The PDK used here is ASAP7 with modified .lib files: the timing, capacitance and power values were changed, while the .lef, .gds and wire RC files are unchanged. All results below are for the modified .lib, and differ from what the original PDK gives.

**src/rtl/button_pulse_conditioner.sv**
```systemverilog
// Per-channel button conditioner: 2-FF synchronizer, debounce counter and registered rising-edge
// toggle pulse. Define BTN_LONG_PRESS_EN to add per-channel hold counters driving long_pulse.
module button_pulse_conditioner #(
  parameter int unsigned N_BTN             = 4,
  parameter int unsigned DEBOUNCE_CYCLES   = 16,
  parameter int unsigned LONG_PRESS_CYCLES = 1024
) (
  input  logic             clk,
  input  logic             reset,
  input  logic [N_BTN-1:0] btn_raw,
  input  logic             enable,
  output logic [N_BTN-1:0] btn_level,
  output logic [N_BTN-1:0] btn_pulse,
  output logic [N_BTN-1:0] long_pulse,
  output logic             busy
);

  if (N_BTN < 1) begin : g_chk_n_btn
    $error("N_BTN must be >= 1");
  end
  if (DEBOUNCE_CYCLES < 2) begin : g_chk_debounce
    $error("DEBOUNCE_CYCLES must be >= 2");
  end
  if (LONG_PRESS_CYCLES < 2) begin : g_chk_long
    $error("LONG_PRESS_CYCLES must be >= 2");
  end

  localparam int unsigned CntW = $clog2(DEBOUNCE_CYCLES);
  localparam logic [CntW-1:0] CntMax = CntW'(DEBOUNCE_CYCLES - 1);
  localparam logic [CntW-1:0] CntOne = CntW'(1);

  logic [N_BTN-1:0] sync1_q, sync2_q;
  logic [N_BTN-1:0] level_q, level_d;
  logic [N_BTN-1:0] pulse_q, pulse_d;
  logic [CntW-1:0]  cnt_q [N_BTN];
  logic [CntW-1:0]  cnt_d [N_BTN];

  always_comb begin
    level_d = level_q;
    pulse_d = '0;
    busy    = 1'b0;
    for (int unsigned i = 0; i < N_BTN; i++) begin
      cnt_d[i] = '0;
      if (sync2_q[i] != level_q[i]) begin
        if (cnt_q[i] == CntMax) begin
          level_d[i] = sync2_q[i];
        end else begin
          cnt_d[i] = cnt_q[i] + CntOne;
        end
      end
      // Pulse only on an accepted 0->1; a disabled press is dropped, not deferred.
      pulse_d[i] = level_d[i] & ~level_q[i] & enable;
      busy       = busy | (cnt_q[i] != '0);
    end
  end

  always_ff @(posedge clk) begin
    if (reset) begin
      sync1_q <= '0;
      sync2_q <= '0;
      level_q <= '0;
      pulse_q <= '0;
      for (int unsigned i = 0; i < N_BTN; i++) begin
        cnt_q[i] <= '0;
      end
    end else begin
      sync1_q <= btn_raw;
      sync2_q <= sync1_q;
      level_q <= level_d;
      pulse_q <= pulse_d;
      for (int unsigned i = 0; i < N_BTN; i++) begin
        cnt_q[i] <= cnt_d[i];
      end
    end
  end

  assign btn_level = level_q;
  assign btn_pulse = pulse_q;

`ifdef BTN_LONG_PRESS_EN
  localparam int unsigned HoldW = $clog2(LONG_PRESS_CYCLES + 1);
  localparam logic [HoldW-1:0] HoldMax = HoldW'(LONG_PRESS_CYCLES);
  localparam logic [HoldW-1:0] HoldArm = HoldW'(LONG_PRESS_CYCLES - 1);
  localparam logic [HoldW-1:0] HoldOne = HoldW'(1);

  logic [HoldW-1:0] hold_q [N_BTN];
  logic [HoldW-1:0] hold_d [N_BTN];
  logic [N_BTN-1:0] long_q, long_d;

  always_comb begin
    long_d = '0;
    for (int unsigned i = 0; i < N_BTN; i++) begin
      hold_d[i] = '0;
      if (level_q[i]) begin
        hold_d[i] = (hold_q[i] == HoldMax) ? hold_q[i] : hold_q[i] + HoldOne;
      end
      // Fires on the edge the counter reaches its saturation value, hence once per press.
      long_d[i] = level_q[i] & (hold_q[i] == HoldArm) & enable;
    end
  end

  always_ff @(posedge clk) begin
    if (reset) begin
      long_q <= '0;
      for (int unsigned i = 0; i < N_BTN; i++) begin
        hold_q[i] <= '0;
      end
    end else begin
      long_q <= long_d;
      for (int unsigned i = 0; i < N_BTN; i++) begin
        hold_q[i] <= hold_d[i];
      end
    end
  end

  assign long_pulse = long_q;
`else
  assign long_pulse = '0;
`endif

endmodule

```
**config.mk**
```make
export PLATFORM = asap7
export DESIGN_NAME = button_pulse_conditioner
export DESIGN_NICKNAME = d
export VERILOG_FILES = /design/src/rtl/button_pulse_conditioner.sv
export SDC_FILE = /design/constraint.sdc
export NUM_CORES = 1
export LEC_CHECK = 0
export ABC_AREA = 1
export BUFFER_PORTS_ARGS = -buffer_cell BUFx2_ASAP7_75t_R
export CORE_ASPECT_RATIO = 0.8
export CORE_MARGIN = 2
export CORE_UTILIZATION = 40
export CORNER = WC
export CTS_CLUSTER_SIZE = 25
export DETAILED_ROUTE_END_ITERATION = 12
export SYNTH_ARGS = -nofsm -noshare
export SYNTH_HDL_FRONTEND = slang
export SYNTH_SLANG_ARGS = --single-unit
export WC_NLDM_LIB_FILES = /design/modified/asap7sc7p5t_AO_RVT_SS_nldm_211120.lib /design/modified/asap7sc7p5t_INVBUF_RVT_SS_nldm_220122.lib /design/modified/asap7sc7p5t_OA_RVT_SS_nldm_211120.lib /design/modified/asap7sc7p5t_SIMPLE_RVT_SS_nldm_211120.lib /design/modified/asap7sc7p5t_SEQ_RVT_SS_nldm_220123.lib
```
**constraint.sdc**
```tcl
# times in ps, capacitances in fF
create_clock -name clk -period 926 [get_ports clk]
set_input_delay 185.2 -clock clk [delete_from_list [all_inputs] [get_ports clk]]
set_output_delay 185.2 -clock clk [all_outputs]
set_load 0.5 [all_outputs]
```
**asap7_excerpts/config.mk**
```make
# From asap7/config.mk (excerpt)
# A value set with ?= is a default, which the design's own settings replace.
export DONT_USE_CELLS          = *x1p*_ASAP7* *xp*_ASAP7*
export DONT_USE_CELLS          += SDF* ICG*
export IO_PLACER_H             ?= M4
export IO_PLACER_V             ?= M5
export PLACE_DENSITY ?= 0.60
export MIN_ROUTING_LAYER       ?= M2
export MIN_CLK_ROUTING_LAYER   ?= M4
export MAX_ROUTING_LAYER       ?= M7
```
**asap7_excerpts/tech.lef**
```lef
# From asap7/lef/asap7_tech_1x_201209.lef (excerpt)
LAYER M2
  TYPE ROUTING ;
  DIRECTION HORIZONTAL ;
  WIDTH 0.018 ;
  PITCH 0.045 0.036 ;
END M2
LAYER M3
  TYPE ROUTING ;
  DIRECTION VERTICAL ;
  PITCH 0.036 ;
  WIDTH 0.018 ;
END M3
LAYER M4
  TYPE ROUTING ;
  DIRECTION HORIZONTAL ;
  PITCH 0.048 ;
  WIDTH 0.024 ;
END M4
LAYER M5
  TYPE ROUTING ;
  DIRECTION VERTICAL ;
  PITCH 0.048 ;
  WIDTH 0.024 ;
END M5
LAYER M6
  TYPE ROUTING ;
  DIRECTION HORIZONTAL ;
  PITCH 0.064 ;
  WIDTH 0.032 ;
END M6
LAYER M7
  TYPE ROUTING ;
  DIRECTION VERTICAL ;
  PITCH 0.064 ;
  WIDTH 0.032 ;
  TYPE ROUTING ;
  DIRECTION VERTICAL ;
END M7
# From asap7/lef/asap7sc7p5t_28_R_1x_220121a.lef (excerpt)
SITE asap7sc7p5t
  CLASS CORE ;
  SIZE 0.054 BY 0.270 ;
END asap7sc7p5t
```
**asap7_excerpts/setRC.tcl**
```tcl
# From asap7/setRC.tcl (excerpt)
# Resistance in kohm and capacitance in fF, per um of wire. Final timing uses extracted values instead.
set_layer_rc -layer M2 -resistance 4.62311E-02 -capacitance 1.84542E-01
set_layer_rc -layer M3 -resistance 3.63251E-02 -capacitance 1.53955E-01
set_layer_rc -layer M4 -resistance 2.03083E-02 -capacitance 1.89434E-01
set_layer_rc -layer M5 -resistance 1.93005E-02 -capacitance 1.71593E-01
set_layer_rc -layer M6 -resistance 1.18619E-02 -capacitance 1.76146E-01
set_layer_rc -layer M7 -resistance 1.25311E-02 -capacitance 1.47030E-01
set_wire_rc -signal -resistance 3.23151E-02 -capacitance 1.73323E-01
set_wire_rc -clock -resistance 5.13971E-02 -capacitance 1.44549E-01
```
**asap7_excerpts/modified/cells.lib**
```liberty
/* modified .lib (not the original values) */
/* An excerpt, not the whole library; the values are the modified ones that the flow read. Cells:
   for some kinds of gate, the type with the most total area after synthesis of run 1. Some cells of
   the worst setup path after layout of run 1 are included. Some of that path's arcs have their
   delay table, with only the index points near the path's slews and loads. The other tables are
   samples, cut to their first index points. Units and nominal conditions, the same in each file,
   are given once. Everything else is left out. */
/* /design/modified/asap7sc7p5t_AO_RVT_SS_nldm_211120.lib (modified) */
library (asap7sc7p5t_AO_RVT_SS_nldm_211120) {
  delay_model : table_lookup;
  capacitive_load_unit (1,ff);
  leakage_power_unit : "1pW";
  time_unit : "1ps";
  voltage_unit : "1V";
  input_threshold_pct_fall : 50;
  input_threshold_pct_rise : 50;
  nom_voltage : 0.63;
  output_threshold_pct_fall : 50;
  output_threshold_pct_rise : 50;
  slew_lower_threshold_pct_fall : 10;
  slew_lower_threshold_pct_rise : 10;
  slew_upper_threshold_pct_fall : 90;
  slew_upper_threshold_pct_rise : 90;
  lu_table_template (delay_template_7x7_x1) {
    variable_1 : input_net_transition;
    variable_2 : total_output_net_capacitance;
  }
  cell (AOI21x1_ASAP7_75t_R) {
    area : 0.11664;
    leakage_power () {
      value : 1447.02;
    }
    pin (Y) {
      direction : output;
      function : "(!A1 * !B) + (!A2 * !B)";
      timing () {
        related_pin : "A1";
        timing_sense : negative_unate;
        timing_type : combinational;
        cell_rise (delay_template_7x7_x1) {
          index_1 ("5, 10, 20");
          index_2 ("0.36, 0.72");
          values ( \
            "11.4423, 13.7776", \
            "12.5717, 14.924", \
            "14.7092, 17.1764" \
          );
        }
      }
    }
    pin (A1) {
      direction : input;
      capacitance : 0.741204;
    }
    pin (A2) {
      direction : input;
      capacitance : 0.637453;
    }
    pin (B) {
      direction : input;
      capacitance : 0.767772;
    }
  }
}
/* /design/modified/asap7sc7p5t_INVBUF_RVT_SS_nldm_220122.lib (modified) */
library (asap7sc7p5t_INVBUF_RVT_SS_nldm_211120) {
  lu_table_template (delay_template_7x7_x1) {
    variable_1 : input_net_transition;
    variable_2 : total_output_net_capacitance;
  }
  power_lut_template (power_template_7x7_x1) {
    variable_1 : input_transition_time;
    variable_2 : total_output_net_capacitance;
  }
  cell (BUFx2_ASAP7_75t_R) {
    area : 0.0729;
    leakage_power () {
      value : 1169.26;
    }
    pin (Y) {
      direction : output;
      function : "A";
      timing () {
        related_pin : "A";
        timing_sense : positive_unate;
        timing_type : combinational;
        cell_rise (delay_template_7x7_x1) {
          index_1 ("20, 40");
          index_2 ("1.44, 2.88");
          values ( \
            "38.8661, 45.7215", \
            "47.7126, 54.5947" \
          );
        }
      }
    }
    pin (A) {
      direction : input;
      capacitance : 0.552085;
    }
  }
  cell (INVx1_ASAP7_75t_R) {
    area : 0.04374;
    leakage_power () {
      value : 848.59;
    }
    pin (Y) {
      direction : output;
      function : "!A";
      timing () {
        related_pin : "A";
        timing_sense : negative_unate;
        timing_type : combinational;
        cell_rise (delay_template_7x7_x1) {
          index_1 ("80, 160");
          index_2 ("1.44, 2.88");
          values ( \
            "45.7219, 63.4035", \
            "60.7835, 85.4895" \
          );
        }
      }
      internal_power () {
        related_pin : "A";
        rise_power (power_template_7x7_x1) {
          index_1 ("5, 10");
          index_2 ("0.72, 1.44, 2.88");
          values ( \
            "0.0939608, 0.0954113, 0.0964425", \
            "0.0912748, 0.0933424, 0.0945578" \
          );
        }
      }
    }
    pin (A) {
      direction : input;
      capacitance : 0.457225;
    }
  }
}
/* /design/modified/asap7sc7p5t_OA_RVT_SS_nldm_211120.lib (modified) */
library (asap7sc7p5t_OA_RVT_SS_nldm_211120) {
  lu_table_template (delay_template_7x7_x1) {
    variable_1 : input_net_transition;
    variable_2 : total_output_net_capacitance;
  }
  cell (OAI21x1_ASAP7_75t_R) {
    area : 0.11664;
    leakage_power () {
      value : 1240.99;
    }
    pin (Y) {
      direction : output;
      function : "(!A1 * !A2) + (!B)";
      timing () {
        related_pin : "A1";
        timing_sense : negative_unate;
        timing_type : combinational;
        cell_rise (delay_template_7x7_x1) {
          index_1 ("5, 10, 20");
          index_2 ("0.72, 1.44");
          values ( \
            "17.0767, 22.3608", \
            "18.6709, 23.9299", \
            "22.0897, 27.3619" \
          );
        }
      }
    }
    pin (A1) {
      direction : input;
      capacitance : 0.77118;
    }
    pin (A2) {
      direction : input;
      capacitance : 0.655775;
    }
    pin (B) {
      direction : input;
      capacitance : 0.87567;
    }
  }
}
/* /design/modified/asap7sc7p5t_SIMPLE_RVT_SS_nldm_211120.lib (modified) */
library (asap7sc7p5t_SIMPLE_RVT_SS_nldm_211120) {
  lu_table_template (delay_template_7x7_x1) {
    variable_1 : input_net_transition;
    variable_2 : total_output_net_capacitance;
  }
  power_lut_template (power_template_7x7_x1) {
    variable_1 : input_transition_time;
    variable_2 : total_output_net_capacitance;
  }
  cell (AND2x4_ASAP7_75t_R) {
    area : 0.1458;
    leakage_power () {
      value : 3026.34;
    }
    pin (Y) {
      direction : output;
      function : "(A * B)";
      timing () {
        related_pin : "A";
        timing_sense : positive_unate;
        timing_type : combinational;
        cell_rise (delay_template_7x7_x1) {
          index_1 ("5, 10");
          index_2 ("2.88, 5.76");
          values ( \
            "41.3618, 49.8644", \
            "43.4992, 51.9792" \
          );
        }
      }
    }
    pin (A) {
      direction : input;
      capacitance : 0.752722;
    }
    pin (B) {
      direction : input;
      capacitance : 0.72275;
    }
  }
  cell (NAND2x1_ASAP7_75t_R) {
    area : 0.08748;
    leakage_power () {
      value : 642.537;
    }
    pin (Y) {
      direction : output;
      function : "(!A) + (!B)";
    }
    pin (A) {
      direction : input;
      capacitance : 0.943397;
    }
    pin (B) {
      direction : input;
      capacitance : 0.942933;
    }
  }
  cell (NAND2x2_ASAP7_75t_R) {
    area : 0.1458;
    pin (Y) {
      direction : output;
      function : "(!A) + (!B)";
      timing () {
        related_pin : "A";
        timing_sense : negative_unate;
        timing_type : combinational;
        cell_rise (delay_template_7x7_x1) {
          index_1 ("20, 40, 80");
          index_2 ("1.44, 2.88");
          values ( \
            "29.6311, 36.6668", \
            "39.5587, 47.6712", \
            "53.149, 64.3188" \
          );
        }
      }
    }
    pin (A) {
      direction : input;
      capacitance : 1.82704;
    }
    pin (B) {
      direction : input;
      capacitance : 1.94917;
    }
  }
  cell (NOR2x1_ASAP7_75t_R) {
    area : 0.08748;
    leakage_power () {
      value : 933.246;
    }
    pin (Y) {
      direction : output;
      function : "(!A * !B)";
      timing () {
        related_pin : "A";
        timing_sense : negative_unate;
        timing_type : combinational;
        cell_fall (delay_template_7x7_x1) {
          index_1 ("20, 40, 80");
          index_2 ("1.44, 2.88, 5.76");
          values ( \
            "18.3727, 24.5805, 36.8473", \
            "24.6601, 31.2854, 43.3823", \
            "33.8262, 42.8008, 57.0042" \
          );
        }
      }
      internal_power () {
        related_pin : "B";
        rise_power (power_template_7x7_x1) {
          index_1 ("5, 10, 20");
          index_2 ("0.72, 1.44");
          values ( \
            "0.25606, 0.259787", \
            "0.249195, 0.253665", \
            "0.243656, 0.247293" \
          );
        }
      }
    }
    pin (A) {
      direction : input;
      capacitance : 0.817978;
    }
    pin (B) {
      direction : input;
      capacitance : 0.831419;
    }
  }
  cell (OR2x2_ASAP7_75t_R) {
    area : 0.08748;
    leakage_power () {
      value : 1931.11;
    }
    pin (Y) {
      direction : output;
      function : "(A) + (B)";
      timing () {
        related_pin : "A";
        timing_sense : positive_unate;
        timing_type : combinational;
        cell_rise (delay_template_7x7_x1) {
          index_1 ("5, 10, 20");
          index_2 ("1.44, 2.88, 5.76");
          values ( \
            "33.926, 40.8269, 53.3169", \
            "36.375, 43.2694, 55.7987", \
            "41.0154, 47.892, 60.3912" \
          );
        }
      }
    }
    pin (A) {
      direction : input;
      capacitance : 0.350045;
    }
    pin (B) {
      direction : input;
      capacitance : 0.360248;
    }
  }
  cell (TIELOx1_ASAP7_75t_R) {
    area : 0.04374;
    leakage_power () {
      value : 1.53731;
    }
    pin (L) {
      direction : output;
      function : "0";
    }
  }
  cell (XOR2x2_ASAP7_75t_R) {
    area : 0.16038;
    leakage_power () {
      value : 2369.9;
    }
    pin (Y) {
      direction : output;
      function : "(A * !B) + (!A * B)";
      timing () {
        related_pin : "A";
        timing_sense : positive_unate;
        timing_type : combinational;
        when : "!B";
        cell_rise (delay_template_7x7_x1) {
          index_1 ("5, 10, 20");
          index_2 ("1.44, 2.88");
          values ( \
            "40.8197, 48.3646", \
            "42.6196, 50.1484", \
            "45.7202, 53.2487" \
          );
        }
      }
    }
    pin (A) {
      direction : input;
      capacitance : 0.915035;
    }
    pin (B) {
      direction : input;
      capacitance : 0.973248;
    }
  }
}
/* /design/modified/asap7sc7p5t_SEQ_RVT_SS_nldm_220123.lib (modified) */
library (asap7sc7p5t_SEQ_RVT_SS_nldm_220123) {
  lu_table_template (delay_template_7x7) {
    variable_1 : input_net_transition;
    variable_2 : total_output_net_capacitance;
  }
  power_lut_template (passive_power_template_7x1) {
    variable_1 : input_transition_time;
  }
  cell (DFFHQNx1_ASAP7_75t_R) {
    area : 0.2916;
    leakage_power () {
      value : 3809.37;
    }
    pin (QN) {
      direction : output;
      function : "IQN";
      timing () {
        related_pin : "CLK";
        timing_sense : non_unate;
        timing_type : rising_edge;
        cell_fall (delay_template_7x7) {
          index_1 ("40, 80, 160");
          index_2 ("1.44, 2.88");
          values ( \
            "137.84, 157.99", \
            "154.211, 174.353", \
            "177.131, 197.328" \
          );
        }
      }
    }
    pin (CLK) {
      direction : input;
      capacitance : 0.410907;
      internal_power () {
        when : "(!D * !QN)";
        fall_power (passive_power_template_7x1) {
          index_1 ("5, 10");
          values ( \
            "0.464841, 0.462675" \
          );
        }
      }
    }
    pin (D) {
      direction : input;
      capacitance : 0.482748;
    }
    ff (IQN,IQNN) {
      clocked_on : "CLK";
      next_state : "!D";
    }
  }
}
```
(results with the modified .lib)
-- Cells and area after synthesis of run 1, for the excerpt's cell types
- instances and area (library cell ; count ; area (um2)):
    DFFHQNx1 ; 32 ; 9.331
    NOR2x1 ; 42 ; 3.674
    INVx1 ; 30 ; 1.312
    AOI21x1 ; 6 ; 0.700
    NAND2x1 ; 8 ; 0.700
    XOR2x2 ; 4 ; 0.642
    OAI21x1 ; 4 ; 0.467
    AND2x4 ; 3 ; 0.437
    OR2x2 ; 4 ; 0.350
    BUFx2 ; 4 ; 0.292
    NAND2x2 ; 1 ; 0.146
    TIELOx1 ; 1 ; 0.044
    other types (6) ; 28 ; 4.024
    all cells ; 167 ; 22.118

-- Slew, load and delay along the final worst setup path of run 1
Loads are pin plus wire capacitance. Wire resistance can move a delay away from a plain table lookup.
- path kind: register -> output
- launch clock arrival: 99.3 ps
- arcs (library cell ; timing arc ; edges ; wire delay to the input (ps) ; slew at the input (ps) ; output load (fF) ; cell delay (ps)):
    DFFHQNx1 ; CLK->QN ; rise->fall ; 0.0 ; 55.2 ; 2.59 ; 160.0
    INVx1 ; A->Y ; fall->rise ; 0.1 ; 80.9 ; 1.99 ; 52.6
    NOR2x1 ; A->Y ; rise->fall ; 0.1 ; 64.1 ; 1.47 ; 30.3
    NAND2x1 ; A->Y ; fall->rise ; 0.1 ; 29.4 ; 0.82 ; 35.6
    NOR2x1 ; A->Y ; rise->fall ; 0.1 ; 37.5 ; 1.85 ; 25.7
    NAND2x2 ; A->Y ; fall->rise ; 0.2 ; 26.7 ; 0.58 ; 28.5
    BUFx2 ; A->Y ; rise->rise ; 0.0 ; 26.9 ; 0.71 ; 38.4
- data arrival time: 471.2 ps
- data required time: 740.8 ps
- path slack: 269.6 ps

(results with the modified .lib)
==> results of run 1 <==
## cell usage after synthesis
cell type   n
AO31x2      2
BUFx12f     1
NOR3x1     16
OR2x2       4
INVx1      30
OAI21x1     4
NAND2x2     1
TIELOx1     1
NOR2x1     42
NAND2x1     8
AOI21x1     6
AND2x4      3
AND2x2      4
INVx8       1
DFFHQNx1   32
INVx2       4
BUFx2       4
XOR2x2      4
## sequential cells by signal, summed over array words and instances, names as in the netlist
signal / cells
cnt_q: 16
btn_level: 4
sync1_q: 4
btn_pulse: 4
sync2_q: 4
## metrics by stage
step / util (%) / std cells / total power, mW / hold WS (ps) / cell area (um^2)
4_1_cts: 46.63 / 235 / 0.05796 / 98.25 / 24.80
6_report: 46.63 / 235 / 0.05743 / 95.14 / 24.80
3_3_place_gp: 45.48 / 228 / 0.03870 / 100.6 / 24.19
5_1_grt: 46.63 / 235 / 0.05905 / 100.2 / 24.80
2_1_floorplan: - / 170 / 0.03845 / 97.88 / 22.25
3_5_place_dp: 45.48 / 228 / 0.03876 / 101.7 / 24.19
## power by group through the flow
stage                     clock, mW  combinational, mW  sequential (mW)
after floorplan                   0            0.00328           0.0352
after global placement            0            0.00351           0.0352
after detailed placement          0            0.00356           0.0352
after CTS                    0.0206            0.00357           0.0338
after global routing         0.0215            0.00376           0.0338
final                        0.0201            0.00352           0.0338
## per-layer routing
| metal | vias up | track usage [%] | part of all wire, % |
|---|---|---|---|
| M7 | - | 0 | 0 |
| M6 | 0 | 0 | 0 |
| M5 | 0 | 0.9826 | 2.5 |
| M4 | 13 | 2.280 | 10 |
| M3 | 44 | 6.484 | 47 |
| M2 | 589 | 6.439 | 40 |
| M1 | 524 | - | - |
## worst max-delay path: cells and delay by family, from the launching register on
family,cells,cell delay (ps)
buffers and inverters,2,91
DFF,1,160
and+or+nand+nor,4,120
## worst paths after layout
path                                              from                       to  slack [ps]  cells after the start
worst max-delay path            cnt_q[2][0]$_SDFF_PP0_                     busy         270                      6
worst min-delay path             sync1_q[2]$_SDFF_PP0_    sync2_q[2]$_SDFF_PP0_          95                      1
worst max register to register  cnt_q[0][1]$_SDFF_PP0_  btn_level[0]$_SDFF_PP0_         580                      4
worst min register to register   sync1_q[2]$_SDFF_PP0_    sync2_q[2]$_SDFF_PP0_          95                      1
## layout make-up
| cell class | count | share of cell area (%) |
|---|---|---|
| clock inverters | 1 | 0.1764 |
| flip-flops and latches | 32 | 37.62 |
| repair buffers | 15 | 4.409 |
| well taps | 48 | 5.644 |
| clock buffers | 6 | 2.293 |
| tie cells | 4 | 0.7055 |
| multi-input cells | 94 | 42.33 |
| inverters | 35 | 6.820 |
## cells by family (layout without fill, tap and decap cells)
family / count (synthesis) / count (layout) / synth area share (%)
AO/OA/AOI/OAI: 12 / 12 / 7.383
other: 1 / 4 / 0.1978
buffers and inverters: 40 / 57 / 10.15
AND/OR/NAND/NOR: 78 / 78 / 37.18
flip-flops: 32 / 32 / 42.19
XOR/XNOR: 4 / 4 / 2.900
==> impl_results.md, run 1 <==
- Highest Clock Rate: 1524 MHz
- Internal power: 45.48 uW
- Rel. slew slack: 63.37%
- Post-CTS Setup Repair Bufs: 0
- Max H-tree Level: 2
- GRT overflow: 0
- Worst-path cell chain: INVx1, NOR2x1, NAND2x1, NOR2x1, NAND2x2, BUFx2
- Top post-synthesis cells by area: DFFHQNx1 (42%), NOR2x1 (17%), NOR3x1 (12%)
- Input/output buffers: 15
- First-pass GRT wire length: 551 um
- Mapped cell area: 22.12 um^2
- Post-synthesis cell type count: 18
- FF/Latch Area: 9.331 um^2
- Vias in the first global route: 1219
- Largest net degree at the start of global routing: 10
- Num CTS Buffers: 5
- Router iterations before antenna repair: 2
- Register area share after synthesis: 42.19%
- Crit path largest cell delay: 160 ps
- Hold buffers post-CTS: 0
- Final worst slack: 269.6 ps
- CP max FO: 3
- Routed wl M3: 151 um
- TritonCTS Sinks: 32
- Most common cell after layout, fill and taps aside: NOR2x1
- Crit Path Class: flip-flop to output port
- Clock Skews: 8.558 ps
- Initial Util: 41.58%
- Syn Area/Cell: 0.1324 um^2
- Die Ht: 10.65 um
- CTS max path bufs: 2
- Hold Vio Cnt, Final: 0
- Row cnt: 24
- Gpl congestion: 0.5213
- Post-detailed-route count of antenna-violating nets: 0
- Worst-skew pair later-pin latency: 100 ps
- Total of max-cap violations: 0
- Die Wd: 12.31 um
- Root Driver: BUFx2
- Crit path time final: 656.4 ps
- Required @ worst endpoint: 741 ps
- Crit start category: flip-flop
- Status: complete, no violations
- Synth top area share: 42.19%
- Post-CTS Resized: 0
- WL/cell: 1.357 um
- Initial DRC Count: 16
- Tot GR Track Use: 3.316%
- CTS tree: done
- M4 wire length: 32 um
- Vias per cell: 4.979
- Routed vias: 1170
- Most used cell, CP: NOR2x1
- Commonest non-fill, non-tap cells in the layout: NOR2x1 (42), DFFHQNx1 (32), INVx1 (31)
- Synth Warn #: 1
- CP max-delay cell: DFFHQNx1
- Post-synthesis cell count: 167
- Register share of total power: 58.8%
- Peak supply drop: 0.5626 mV
- Clock slew seen by the registers of the worst setup and hold paths: 55 ps
- LEAKAGE: 255.8 nW
- Pre-CTS setup slack: 394.1 ps
- Final worst path period share: 70.88%
- Hold WC Path Type: flip-flop to flip-flop
- Worst endpoint data arrival time: 471 ps
- Yosys top cell by area: DFFHQNx1
- Core box area: 53.19 um^2
- Max-slew violation count: 0
- Setup TNS: 0 ps
- # setup viols final: 0
- Sw frac: 20.36%
- Clk network pwr share: 35.1%
- Worst-margin pin slew: 117.2 ps
- # IOs: 20
- Placed wire-length estimate: 261.7 um
- Area of the die: 131.1 um^2
- Wl on M2: 127 um
- Crit path capture type: output port
- Flops & latches, synth: 32
- Unrepaired setup endpoints after global routing: no
- Fill count: 298
- P&R area growth vs syn: 12.13%
- Fin nets: 194
- Share of cells above drive strength 1: 23.53%
- N_diodes: 0
- Combinational cell fraction of total power: 6.1%
- Final WL: 319 um
- DRC errors left: 0
- Multi-input logic area: 10.50 um^2
- Cell Pwr Density: 2316 nW/um^2
- P_sw: 11.69 uW
No activity file was read; power rests on OpenSTA's default activity.
==> inputs of run 2 (changes only) <==
Clock period 926 ps to 540 ps, I/O delays scaled along.
(results with the modified .lib)
==> run 2 against run 1 <==
Effect of this change:
- global-route usage up 0.15 points
- final cell count up 8.9%
- clock-buffer cell count unchanged
- clock skew down 0.46 ps
==> impl_results.md, run 2 (synthesis gave the netlist of run 1 again) <==
- Status: complete, no violations
- Peak supply drop: 0.9414 mV (+67%)
- # IOs: 20 (unchanged)
- Hold Crit Start: btn_raw[0]
- LEAKAGE: 286.2 nW (+12%)
- Area of the die: 131.1 um^2 (unchanged)
- Required @ worst endpoint: 432 ps (-309 ps)
- Placed wire-length estimate: 261.7 um (unchanged)
- Clock Skews: 8.095 ps (-0.4630 ps)
- Initial DRC Count: 11 (-5)
- Launch point of the worst path: cnt_q[1][1]$_SDFF_PP0_
- Setup TNS: 0 ps (unchanged)
- Root Driver: BUFx2
- Crit Path Class: flip-flop to output port
- P&R area growth vs syn: 19.64%
- Commonest non-fill, non-tap cells in the layout: NOR2x1 (42), BUFx2 (40), DFFHQNx1 (32)
- Max-slew violation count: 0 (unchanged)
- Worst-margin pin slew: 118.2 ps (+0.9527 ps)
- Final worst path period share: 98.52%
- Total chip power: 99.30 uW (+73%)
- Largest net degree at the start of global routing: 10 (unchanged)
- Core box area: 53.19 um^2 (unchanged)
- Worst r2r src: cnt_q[2][0]$_SDFF_PP0_
- Crit path largest cell delay: 148 ps (-13 ps)
- DRC errors left: 0 (unchanged)
- FF/Latch Area: 9.331 um^2 (unchanged)
- Finished Core Util: 49.75% (+3.1 points)
- Router iterations before antenna repair: 2 (unchanged)
- Cell Pwr Density: 3752 nW/um^2 (+62%)
- WL/cell: 1.352 um (-0.43%)
- WHS Path Cells: 2 (+1)
- Crit path capture type: output port
- Die Ht: 10.65 um (unchanged)
- Worst-skew pair later-pin latency: 100 ps (about the same)
- Crit start category: flip-flop
- Worst-path cell chain: INVx1, NOR2x1, NAND2x1, NOR2x1, NAND2x2, BUFx3
- Fill count: 294 (-1.3%)
- First-pass GRT wire length: 574 um (+4.2%)
- Num CTS Buffers: 5 (unchanged)
- TritonCTS Sinks: 32 (unchanged)
- Row cnt: 24 (unchanged)
- Post-detailed-route count of antenna-violating nets: 0 (unchanged)
- Vias in the first global route: 1296 (+6.3%)
- Max reg flops: 16 (unchanged)
- Die Wd: 12.31 um (unchanged)
- # setup viols final: 0 (unchanged)
- Final WL: 346 um (+8.5%)
- Vias per cell: 4.969 (-0.20%)
- Share of cells above drive strength 1: 35.10% (+12 points)
- CTS tree: done
- Most used cell, CP: NOR2x1
- Hold Vio Cnt, Final: 0 (unchanged)
- M4 wire length: 31 um (-3.1%)
- GRT overflow: 0 (unchanged)
- Highest Clock Rate: 1880 MHz
- Crit path time final: 532.0 ps
- CTS max path bufs: 2 (unchanged)
- Hold WC Path Type: input port to flip-flop
- Most common cell after layout, fill and taps aside: NOR2x1
- Total of max-cap violations: 0 (unchanged)
- Worst r2r dst: btn_pulse[2]$_SDFF_PP0_
- Rel. slew slack: 63.07% (-0.30 points)
- Unrepaired setup endpoints after global routing: yes
- Gpl congestion: 0.5213 (unchanged)
- Input/output buffers: 15 (unchanged)
- Worst-case reg-to-reg path depth: 7 (+3)
- CP max FO: 2 (-1)
- N_diodes: 0 (unchanged)
- CP max-delay cell: DFFHQNx1
- Routed wl M3: 172 um (+14%)
- Fin nets: 215 (+11%)
- Max H-tree Level: 2 (unchanged)
- Clock slew seen by the registers of the worst setup and hold paths: 57 ps (about the same)
- Wl on M2: 134 um (+5.5%)
- Worst endpoint data arrival time: 424 ps (-47 ps)
- Reg-to-reg slack, setup: 135 ps (-445 ps)
- Tot GR Track Use: 3.461% (+0.15 points)
- Largest Register: cnt_q
- Hold path endpoint: sync1_q[0]$_SDFF_PP0_
- Initial Util: 41.58% (unchanged)
- Routed vias: 1272 (+8.7%)
- Multi-input logic area: 10.50 um^2 (unchanged)
[run 2: power breakdown]
part	switching [mW]	internal (mW)	total, mW
Clock	0.0170	0.0179	0.0348
Combinational	0.00308	0.00346	0.00672
Sequential	0.000462	0.0572	0.0578
Total	0.0205	0.0785	0.0993
[run 2: how the worst max path moves through the flow]
stage                      end  cells after the start
after global routing      busy                      6
after floorplan           busy                      5
after global placement    busy                      6
after detailed placement  busy                      6
after CTS                 busy                      6
final                     busy                      6
[run 2: cell type report]
cell class / instances / share of cell area, %
clock buffers: 6 / 2.149
clock inverters: 1 / 0.1653
inverters: 35 / 6.832
multi-input cells: 94 / 39.67
flip-flops and latches: 32 / 35.26
well taps: 48 / 5.289
tie cells: 4 / 0.6612
repair buffers: 36 / 9.972
[run 2: critical path: cells and delay by family (launching register included)]
kind,cells,cell delay (ps)
buffers and inverters,2,70
and+or+nand+nor,4,105
DFF,1,148
[run 2: metrics by stage]
stage / std cells / hold slack (ps) / cell area, um^2 / setup WS [ps]
floorplan: 170 / 97.88 / 22.25 / 139.7
global placement: 228 / 100.6 / 24.19 / 91.32
detailed placement: 228 / 101.7 / 24.19 / 85.25
CTS: 251 / 30.96 / 26.08 / 2.326
global route: 256 / 25.71 / 26.46 / -11.99
finish: 256 / 36.25 / 26.46 / 7.980
[run 2: what timing repair did]
action                     4_1_cts  5_1_grt
hold buffers                     0        0
resized for setup                8        1
setup endpoints to repair        1        1
setup buffers                   16        5
gates cloned                     0        0
[run 2: metal layers]
metal	global-route usage, %	share of wire, %	vias to the layer above
M5	0.9826	2.3	0
M3	6.981	50	46
M4	2.158	9.0	13
M6	0	0	0
M1	-	-	566
M7	0	0	-
M2	6.712	39	647
